===== config.mk =====
export PLATFORM = ihp-sg13g2
export DESIGN_NAME = lsu_mem_if
export DESIGN_NICKNAME = d
export VERILOG_FILES = /design/src/rtl/lsu_mem_if_pkg.sv /design/src/rtl/lsu_mem_if_align_chk.sv /design/src/rtl/lsu_mem_if.sv
export SDC_FILE = /design/constraint.sdc
export NUM_CORES = 1
export LEC_CHECK = 0
export BUFFER_PORTS_ARGS = -buffer_cell sg13g2_buf_2
export CAP_MARGIN = 20
export CORE_MARGIN = 18
export CORE_UTILIZATION = 25
export CTS_BUF_LIST = sg13g2_buf_2 sg13g2_buf_4 sg13g2_buf_8
export DETAILED_ROUTE_END_ITERATION = 7
export PLACE_DENSITY = 0.48
export SLEW_MARGIN = 20
export SYNTH_ARGS = -nofsm -noshare
export SYNTH_HDL_FRONTEND = slang
export SYNTH_SLANG_ARGS = --single-unit

===== constraint.sdc =====
create_clock -name clk -period 2.2 [get_ports clk]
set_clock_uncertainty 0.1 [all_clocks]
set_input_delay 0.11 -clock clk [delete_from_list [all_inputs] [get_ports clk]]
set_output_delay 0.11 -clock clk [all_outputs]
set_load 0.02 [all_outputs]

===== src/rtl/lsu_mem_if_pkg.sv =====
// lsu_mem_if_pkg: mem_op codes shared with the data RAM wrapper and the
// request bundle latched by the MEM-stage load/store initiator.
package lsu_mem_if_pkg;

    localparam logic [2:0] LB_TYPE  = 3'd0;
    localparam logic [2:0] LH_TYPE  = 3'd1;
    localparam logic [2:0] LW_TYPE  = 3'd2;
    localparam logic [2:0] LBU_TYPE = 3'd3;
    localparam logic [2:0] LHU_TYPE = 3'd4;
    localparam logic [2:0] SB_TYPE  = 3'd5;
    localparam logic [2:0] SH_TYPE  = 3'd6;
    localparam logic [2:0] SW_TYPE  = 3'd7;

    typedef struct packed {
        logic [2:0]  op;
        logic [31:0] addr;
        logic [31:0] wdata;
        logic [4:0]  rd;
        logic        is_load;
        logic        err;
    } lsu_req_t;

endpackage


===== src/rtl/lsu_mem_if_align_chk.sv =====
// lsu_align_chk: combinational op / address legality check.
// In: mem_op, addr_lo (addr[1:0]). Out: err, is_load.
module lsu_align_chk
    import lsu_mem_if_pkg::*;
(
    input  logic [2:0] mem_op,
    input  logic [1:0] addr_lo,
    output logic       err,
    output logic       is_load
);

    always_comb begin
        err     = 1'b0;
        is_load = 1'b0;
        unique case (1'b1)
            (mem_op == LB_TYPE) || (mem_op == LBU_TYPE): begin
                is_load = 1'b1;
            end
            (mem_op == LH_TYPE) || (mem_op == LHU_TYPE): begin
                is_load = 1'b1;
                err     = addr_lo[0];
            end
            (mem_op == LW_TYPE): begin
                is_load = 1'b1;
                err     = |addr_lo;
            end
            (mem_op == SB_TYPE): begin
                err = 1'b0;
            end
            (mem_op == SH_TYPE): begin
                err = addr_lo[0];
            end
            (mem_op == SW_TYPE): begin
                err = |addr_lo;
            end
            default: begin
                err = 1'b1;
            end
        endcase
    end

endmodule


===== src/rtl/lsu_mem_if.sv =====
// lsu_mem_if: MEM-stage load/store initiator towards the data RAM.
// Ports: req_* (EX/MEM handshake), rsp_* (to writeback), flush, dram_*.
module lsu_mem_if
    import lsu_mem_if_pkg::*;
#(
    parameter int RD_LAT = 1
) (
    input  logic        clk,
    input  logic        rst_n,
    input  logic        req_valid,
    output logic        req_ready,
    input  logic [2:0]  req_mem_op,
    input  logic [31:0] req_addr,
    input  logic [31:0] req_wdata,
    input  logic [4:0]  req_rd,
    output logic        rsp_valid,
    input  logic        rsp_ready,
    output logic [31:0] rsp_rdata,
    output logic [4:0]  rsp_rd,
    output logic        rsp_is_load,
    output logic        rsp_err,
    input  logic        flush,
    output logic [2:0]  dram_mem_op,
    output logic        dram_wen,
    output logic        dram_ren,
    output logic [31:0] dram_addr,
    output logic [31:0] dram_wdata,
    input  logic [31:0] dram_rdata
);

    typedef enum logic [1:0] {
        S_IDLE,
        S_ISSUE,
        S_WAIT,
        S_RESP
    } state_t;

    localparam logic [1:0] CNT_LAST = 2'(RD_LAT - 1);

    state_t     state_q;
    state_t     state_d;
    lsu_req_t   req_q;
    logic [31:0] rdata_q;
    logic [1:0] cnt_q;
    logic       ready_en_q;
    logic       chk_err;
    logic       chk_is_load;
    logic       accept;

    lsu_align_chk u_chk (
        .mem_op  (req_mem_op),
        .addr_lo (req_addr[1:0]),
        .err     (chk_err),
        .is_load (chk_is_load)
    );

    assign accept = req_valid & req_ready;

    always_ff @(posedge clk or negedge rst_n) begin
        if (!rst_n) begin
            state_q <= S_IDLE;
        end else begin
            state_q <= state_d;
        end
    end

    always_comb begin
        state_d = state_q;
        unique case (state_q)
            S_IDLE: begin
                if (accept) begin
                    state_d = chk_err ? S_RESP : S_ISSUE;
                end
            end
            S_ISSUE: begin
                // a flushed store still writes this cycle; only the
                // response is dropped
                if (flush) begin
                    state_d = S_IDLE;
                end else if (req_q.is_load) begin
                    state_d = S_WAIT;
                end else begin
                    state_d = S_RESP;
                end
            end
            S_WAIT: begin
                if (flush) begin
                    state_d = S_IDLE;
                end else if (cnt_q == CNT_LAST) begin
                    state_d = S_RESP;
                end
            end
            S_RESP: begin
                if (flush || rsp_ready) begin
                    state_d = S_IDLE;
                end
            end
            default: begin
                state_d = S_IDLE;
            end
        endcase
    end

    always_comb begin
        req_ready   = ready_en_q & (state_q == S_IDLE) & ~flush;
        rsp_valid   = 1'b0;
        rsp_rdata   = '0;
        rsp_rd      = '0;
        rsp_is_load = 1'b0;
        rsp_err     = 1'b0;
        dram_mem_op = '0;
        dram_wen    = 1'b0;
        dram_ren    = 1'b0;
        dram_addr   = '0;
        dram_wdata  = '0;
        unique case (state_q)
            S_ISSUE: begin
                dram_mem_op = req_q.op;
                dram_addr   = req_q.addr;
                dram_ren    = req_q.is_load;
                dram_wen    = ~req_q.is_load;
                dram_wdata  = req_q.is_load ? '0 : req_q.wdata;
            end
            S_WAIT: begin
                dram_mem_op = req_q.op;
                dram_addr   = req_q.addr;
                dram_ren    = 1'b1;
            end
            S_RESP: begin
                rsp_valid   = 1'b1;
                rsp_rdata   = rdata_q;
                rsp_rd      = req_q.rd;
                rsp_is_load = req_q.is_load;
                rsp_err     = req_q.err;
            end
            default: begin
            end
        endcase
    end

    // ready_en_q keeps req_ready low until the first edge out of reset
    always_ff @(posedge clk or negedge rst_n) begin
        if (!rst_n) begin
            req_q      <= '0;
            rdata_q    <= '0;
            cnt_q      <= '0;
            ready_en_q <= 1'b0;
        end else begin
            ready_en_q <= 1'b1;
            if (accept) begin
                req_q.op      <= req_mem_op;
                req_q.addr    <= req_addr;
                req_q.wdata   <= req_wdata;
                req_q.rd      <= req_rd;
                req_q.is_load <= chk_is_load;
                req_q.err     <= chk_err;
                rdata_q       <= '0;
                cnt_q         <= '0;
            end else if (state_q == S_WAIT) begin
                cnt_q <= cnt_q + 2'd1;
                if ((cnt_q == CNT_LAST) && !flush) begin
                    rdata_q <= dram_rdata;
                end
            end
        end
    end

endmodule


==> results.json, run 1 <==
{
  "status": "finished, violations left",
  "violations": "fanout limit",
  "start_util_pct": 25.6,
  "p_comb_share_pct": 28.7,
  "clk_pin_slew_ns": 0.04,
  "cts_max_level": 4,
  "min_period_over_period_pct": 79.7,
  "synth.distinct_cells": 30,
  "worstHoldPathType": "input port to async pin",
  "cts_buffers": 17,
  "crit_type": "flop to output pin",
  "rr_worst_depth": 7,
  "std_cell_rows": 51,
  "first_pass_iters": 4,
  "syn_area_per_cell_um2": 20.9,
  "grt_max_degree": 17,
  "nFillCells": 2370,
  "design_area_um2": 13800,
  "yosysSeqAreaShare_pct": 56.1,
  "clk_latency_ns": 0.23,
  "pwr_density_cell_nw_per_um2": 550,
  "tns_ns": 0,
  "cp_slowest_stage_delay_ns": 0.22,
  "switchingPower_uw": 1860,
  "area_delta_synth_final_pct": 42.1,
  "ios": 219,
  "worstPathRequired_ns": 1.99,
  "cp_num_buf_inv": 4,
  "clkPwrFrac_pct": 14.1,
  "cts.sinks": 111,
  "synth_area_leaders": "dfrbpq_1 56%, mux2_1 14%, and2_1 10%, a21oi_2 4.5%, nand2_2 3.4%",
  "wirelength_um": 24500,
  "grt.total_usage_pct": 5.94,
  "power_leakage_uw": 1.62,
  "synth_mux_area_share_pct": 13.9,
  "setup_violations": 0,
  "dp_cells": 713,
  "cts_tree": "built",
  "reg2reg_from": "state_q[0]",
  "timing.slew.headroom_pct": 89.9,
  "maxCapViolCount": 0,
  "switching_share_pct": 24.6,
  "synth_seq_cells": 111,
  "synth_comb_area_leader": "simple AND/OR/NAND/NOR gates",
  "crit_family": "buffers and inverters",
  "arrival_ns": 1.54,
  "drive_above_1_share_pct": 36.7,
  "synth_cells": 464,
  "detail-route-antenna-nets": 0,
  "synth.cell_area_um2": 9690,
  "ctsResizeCount": 0,
  "taps": 0,
  "critPathMostFrequentCell": "buf_1",
  "synth_xor_area_share_pct": 0.150,
  "worstReg2RegEnd": "rdata_q[25]",
  "drv_fanout": 1,
  "seqPwrFrac_pct": 57.2,
  "synthFlopType": "dfrbpq_1",
  "synth_nets": 573,
  "internal-power_uw": 5710,
  "ys_warn_count": 1,
  "clk_path_buf_depth": 2,
  "netlist.area_leader.share_pct": 56.1,
  "cts-root-buf": "buf_8",
  "num_vias": 4434,
  "grt.overflow.total": 0,
  "hpwl_um": 18900,
  "hold_viol": 0,
  "synth.most_common_cell": "dfrbpq_1",
  "placed_area_um2": 11600,
  "path_cells": "buf_1, nand2b_2, nand2_1, buf_1, buf_1, and2_1, buf_2",
  "synth_area_leader_cell": "dfrbpq_1",
  "die-area_um2": 54200,
  "ys_top_cells_by_count": "111 x dfrbpq_1, 109 x and2_1, 74 x mux2_1",
  "drt_iter0_markers": 143,
  "portBuffers": 218,
  "coreArea_um2": 37800,
  "cp_slowest_cell": "dfrbpq_1",
  "grt_pass1_vias": 5146,
  "synth_compound_area_share_pct": 5.99,
  "cp_num_cells": 7,
  "drc_errors": 0,
  "die_h_um": 233,
  "post_drt_via_cell_ratio": 5.30,
  "antenna_found_initial": 0,
  "synth-simple-area-share_pct": 18.2,
  "holdWs_ns": 0.0511,
  "num_antenna_cells": 0,
  "maxSlewViolCount": 0,
  "ir_worst_vdd_mv": 5.77,
  "place_congestion": 0.561,
  "endpoint_kind": "output pin",
  "startpoint_type": "flop",
  "die_w_um": 233,
  "period_needed_ns": 1.75,
  "final_nets": 946,
  "rrSetupSlack_ns": 0.64,
  "grt_pass1_wl_um": 36800,
  "critical_path.max_fanout": 8,
  "worstMarginPinSlew_ns": 0.254,
  "clock.fmax_ghz": 0.570,
  "final_cell_count_no_fill": 836,
  "wl_per_cell_um": 29.4,
  "grt_setup_unrepaired": "false"
}
-- cell usage in the layout (no fill, tap or decap), types with 2 or more instances in the layout --
master,netlist,routed
o21ai_1,8,8
inv_1,6,7
dlygate4sd3_1,0,105
nand2_2,30,30
dfrbpq_1,111,111
buf_1,12,58
a21oi_1,5,5
buf_8,8,17
and2_1,109,109
nand2_1,37,37
nor2_1,4,4
nor3_1,2,2
mux2_1,74,74
a21oi_2,30,30
buf_2,6,225
-- routing by layer --
layer | wire length (um) | up-vias | GRT usage [%]
Metal1 | - | 2349 | -
Metal2 | 12600 | 2075 | 13.9
Metal5 | 0 | - | 0
Metal3 | 11900 | 10 | 10.2
Metal4 | 37 | 0 | 0
-- flip-flops by register name, summed over array words and instances (netlist names) --
register	cells
rdata_q	32
state_q	2
req_q	74
ready_en_q	1
cnt_q	2
-- final cells by class --
type | count | area [um^2] | area share [%]
multi-input cells | 312 | 3700 | 26.9
clock inverters | 1 | 5.44 | 0.0395
clock buffers | 17 | 401 | 2.91
repair buffers | 388 | 4180 | 30.3
inverters | 6 | 32.7 | 0.237
tie cells | 1 | 7.26 | 0.0527
flip-flops and latches | 111 | 5440 | 39.5
-- per-stage QoR --
stage	worst slack, ns	power (uW)	utilization [%]
after floorplan	1.03	5740	-
after global placement	0.683	6410	30.8
after detailed placement	0.608	6440	30.8
after CTS	0.389	7650	36.4
after global routing	0.264	7950	36.4
final	0.447	7570	36.4
-- worst max-delay path by stage --
stage	from	endpoint	slack, ns
after floorplan	state_q[0]	rdata_q[10]	1.03
after global placement	state_q[0]	dram_addr[2]	0.68
after detailed placement	flush	req_q[25]	0.61
after CTS	state_q[0]	dram_addr[19]	0.39
after global routing	state_q[0]	dram_addr[20]	0.26
final	state_q[0]	dram_addr[22]	0.45
-- logic make-up after synthesis --
| family | count (synthesis) |
|---|---|
| simple gates | 192 |
| flops | 111 |
| mux | 74 |
| compound gates | 45 |
| buf+inv | 40 |
| xor+xnor | 1 |
| other cells | 1 |
-- what timing repair did --
| item | in CTS | in global routing |
|---|---|---|
| hold endpoints to repair | 106 | 0 |
| hold buffers | 105 | 0 |
| setup buffers | 0 | 0 |
-- power by group through the flow --
stage               clock, uW  sequential, uW  combinational, uW
floorplan                   0            4250               1480
finish                   1070            4330               2180
CTS                      1110            4340               2210
global route             1180            4390               2380
detailed placement          0            4360               2080
global placement            0            4350               2060
Note: power is estimated with default switching activity, not from simulation.
==> run 2, diff against run 1 <==
Clock period 2.2 ns to 1.75 ns, I/O delays scaled along.
==> run 2 against run 1 <==
Die area is the same; sequential power grew 26%; count of clock-buffer cells in the layout is the same; final area grew 0.42%; combinational power grew 26%; via count shrank 1.4%; routed wire length shrank 1.9%; clock power grew 23%; sequential share of layout area shrank 0.17 points; first-iteration DRC count shrank 6.3%; flip-flop and latch count is the same; the flow still finishes with violations (fanout limit).
==> results.json, run 2 (synthesis results as in run 1) <==
{
  "reg2reg_from": "state_q[1]",
  "layout_setup_ws_ns": 0.200,
  "drc_errors": 0,
  "clkPwrFrac_pct": 13.9,
  "drv_fanout": 1,
  "grt_pass1_wl_um": 36500,
  "reg.largest.list": "req_q x74, rdata_q x32",
  "p_comb_share_pct": 28.9,
  "die_w_um": 233,
  "final_cell_mix": "225 x buf_2, 111 x dfrbpq_1, 109 x and2_1, 105 x dlygate4sd3_1, 74 x mux2_1",
  "dp_cells": 715,
  "num_antenna_cells": 0,
  "seqPwrFrac_pct": 57.3,
  "cts_max_level": 4,
  "coreArea_um2": 37800,
  "cts.sinks": 111,
  "wirelength_um": 24100,
  "ir_worst_vdd_mv": 7.02,
  "switching_share_pct": 24.3,
  "drt-metal2-wl_um": 12100,
  "cp_slowest_stage_delay_ns": 0.38,
  "hold_viol": 0,
  "start_util_pct": 25.6,
  "metal3_length_um": 11900,
  "taps": 0,
  "design_area_um2": 13800,
  "power.total_uw": 9510,
  "period_needed_ns": 1.55,
  "violations": "fanout limit",
  "critPathLaunch": "flush",
  "final_cell_count_no_fill": 838,
  "ios": 219,
  "cts_setup_buffers": 0,
  "min_period_over_period_pct": 88.6,
  "crit_family": "buffers and inverters",
  "setup_violations": 0,
  "worstReg2RegEnd": "rdata_q[25]",
  "rrSetupSlack_ns": 0.34,
  "grt_setup_unrepaired": "false",
  "die-area_um2": 54200,
  "critPathMostFrequentCell": "buf_2",
  "detail-route-antenna-nets": 0,
  "area_delta_synth_final_pct": 42.7,
  "rr_worst_depth": 7,
  "place_congestion": 0.556,
  "std_cell_rows": 51,
  "grt_pass1_vias": 5181,
  "antenna_found_initial": 0,
  "maxCapViolCount": 0,
  "cts_buffers": 17,
  "drt_iter0_markers": 134,
  "cp_slowest_cell": "dlygate4sd3_1",
  "worstPathRequired_ns": 1.77,
  "tns_ns": 0,
  "cts_tree": "built",
  "critical_path.max_fanout": 8,
  "portBuffers": 218,
  "grt.overflow.total": 0,
  "grt_max_degree": 17,
  "endpoint_kind": "flop",
  "hpwl_um": 19000,
  "die_h_um": 233,
  "top_register": "req_q",
  "timing.slew.headroom_pct": 89.9,
  "post_drt_via_cell_ratio": 5.22,
  "largest_reg_flops": 74,
  "clk_latency_ns": 0.23,
  "crit_end": "req_q[63]",
  "internal-power_uw": 7200,
  "crit_type": "input port to flop",
  "wl_per_cell_um": 28.7,
  "startpoint_type": "input port",
  "cp_num_cells": 8,
  "cp_num_buf_inv": 5,
  "arrival_ns": 1.57,
  "clock.fmax_ghz": 0.645,
  "final_common_cell": "buf_2",
  "maxSlewViolCount": 0,
  "pwr_density_cell_nw_per_um2": 688,
  "first_pass_iters": 4,
  "drive_above_1_share_pct": 37.1,
  "route.metal4.wl_um": 132,
  "cts-root-buf": "buf_8",
  "clk_path_buf_depth": 2,
  "status": "finished, violations left",
  "clk_pin_slew_ns": 0.03,
  "placed_area_um2": 11700,
  "worstHoldPathType": "input port to async pin",
  "grt.total_usage_pct": 5.89,
  "power_leakage_uw": 1.62,
  "num_vias": 4372,
  "path_cells": "dlygate4sd3_1, buf_2, nand3b_1, nor3_2, buf_8, buf_2, buf_1, mux2_1",
  "pre_cts_ws_ns": 0.344,
  "worstMarginPinSlew_ns": 0.253,
  "switchingPower_uw": 2310,
  "final_nets": 948
}
==> run 2: cell types whose count changed in the layout (fill, tap and decap cells not counted), sizes merged <==
cell,before,now
buf,300,302
==> run 2: through the flow <==
step	util, %	hold WS, ns
2_1_floorplan	-	0.0845
3_3_place_gp	30.9	0.156
3_5_place_dp	30.9	0.158
4_1_cts	36.5	0.00626
5_1_grt	36.5	0.0121
6_report	36.5	0.00465
==> run 2: cell type report <==
type	count	area, um^2
inverters	6	32.7
multi-input cells	312	3710
tie cells	1	7.26
flip-flops and latches	111	5440
fillers	2353	24000
clock inverters	1	5.44
repair buffers	390	4230
clock buffers	17	401
==> run 2: worst min path at each step <==
stage / start / end / slack [ns] / cells past startpoint
2_1_floorplan: rst_n / cnt_q[0] / 0.08 / 0
3_3_place_gp: dram_rdata[8] / rdata_q[8] / 0.16 / 3
3_5_place_dp: dram_rdata[8] / rdata_q[8] / 0.16 / 3
4_1_cts: rst_n / req_q[41] / 0.006 / 1
5_1_grt: rst_n / req_q[41] / 0.01 / 1
6_report: rst_n / req_q[41] / 0.005 / 1
==> run 2: what timing repair did <==
action / 4_1_cts / 5_1_grt
hold buffers: 105 / 0
resized for setup: 0 / 1
endpoints found under the hold margin: 107 / 0
endpoints found under the setup margin: 0 / 8
==> run 2: metal layers <==
layer	vias to the layer above	track usage (%)	part of all wire, %
Metal5	-	0	0
Metal4	0	0.0805	0.55
Metal1	2359	-	-
Metal3	16	10.4	49
Metal2	1997	13.4	50
==> run 2: worst reg2reg max path, delay by kind of cell, from the launching register on <==
| kind | cells | stage delay [ns] |
|---|---|---|
| buffers and inverters | 3 | 0.51 |
| flip-flops | 1 | 0.23 |
| AND/OR/NAND/NOR | 3 | 0.37 |
| AO/OA/AOI/OAI | 1 | 0.07 |
==> run 2: power by group through the flow <==
stage	clock, uW	combinational [uW]	sequential [uW]
after global placement	0	2590	5500
after detailed placement	0	2630	5490
final	1320	2740	5450
after CTS	1370	2790	5460
after global routing	1460	3010	5540
after floorplan	0	1860	5350
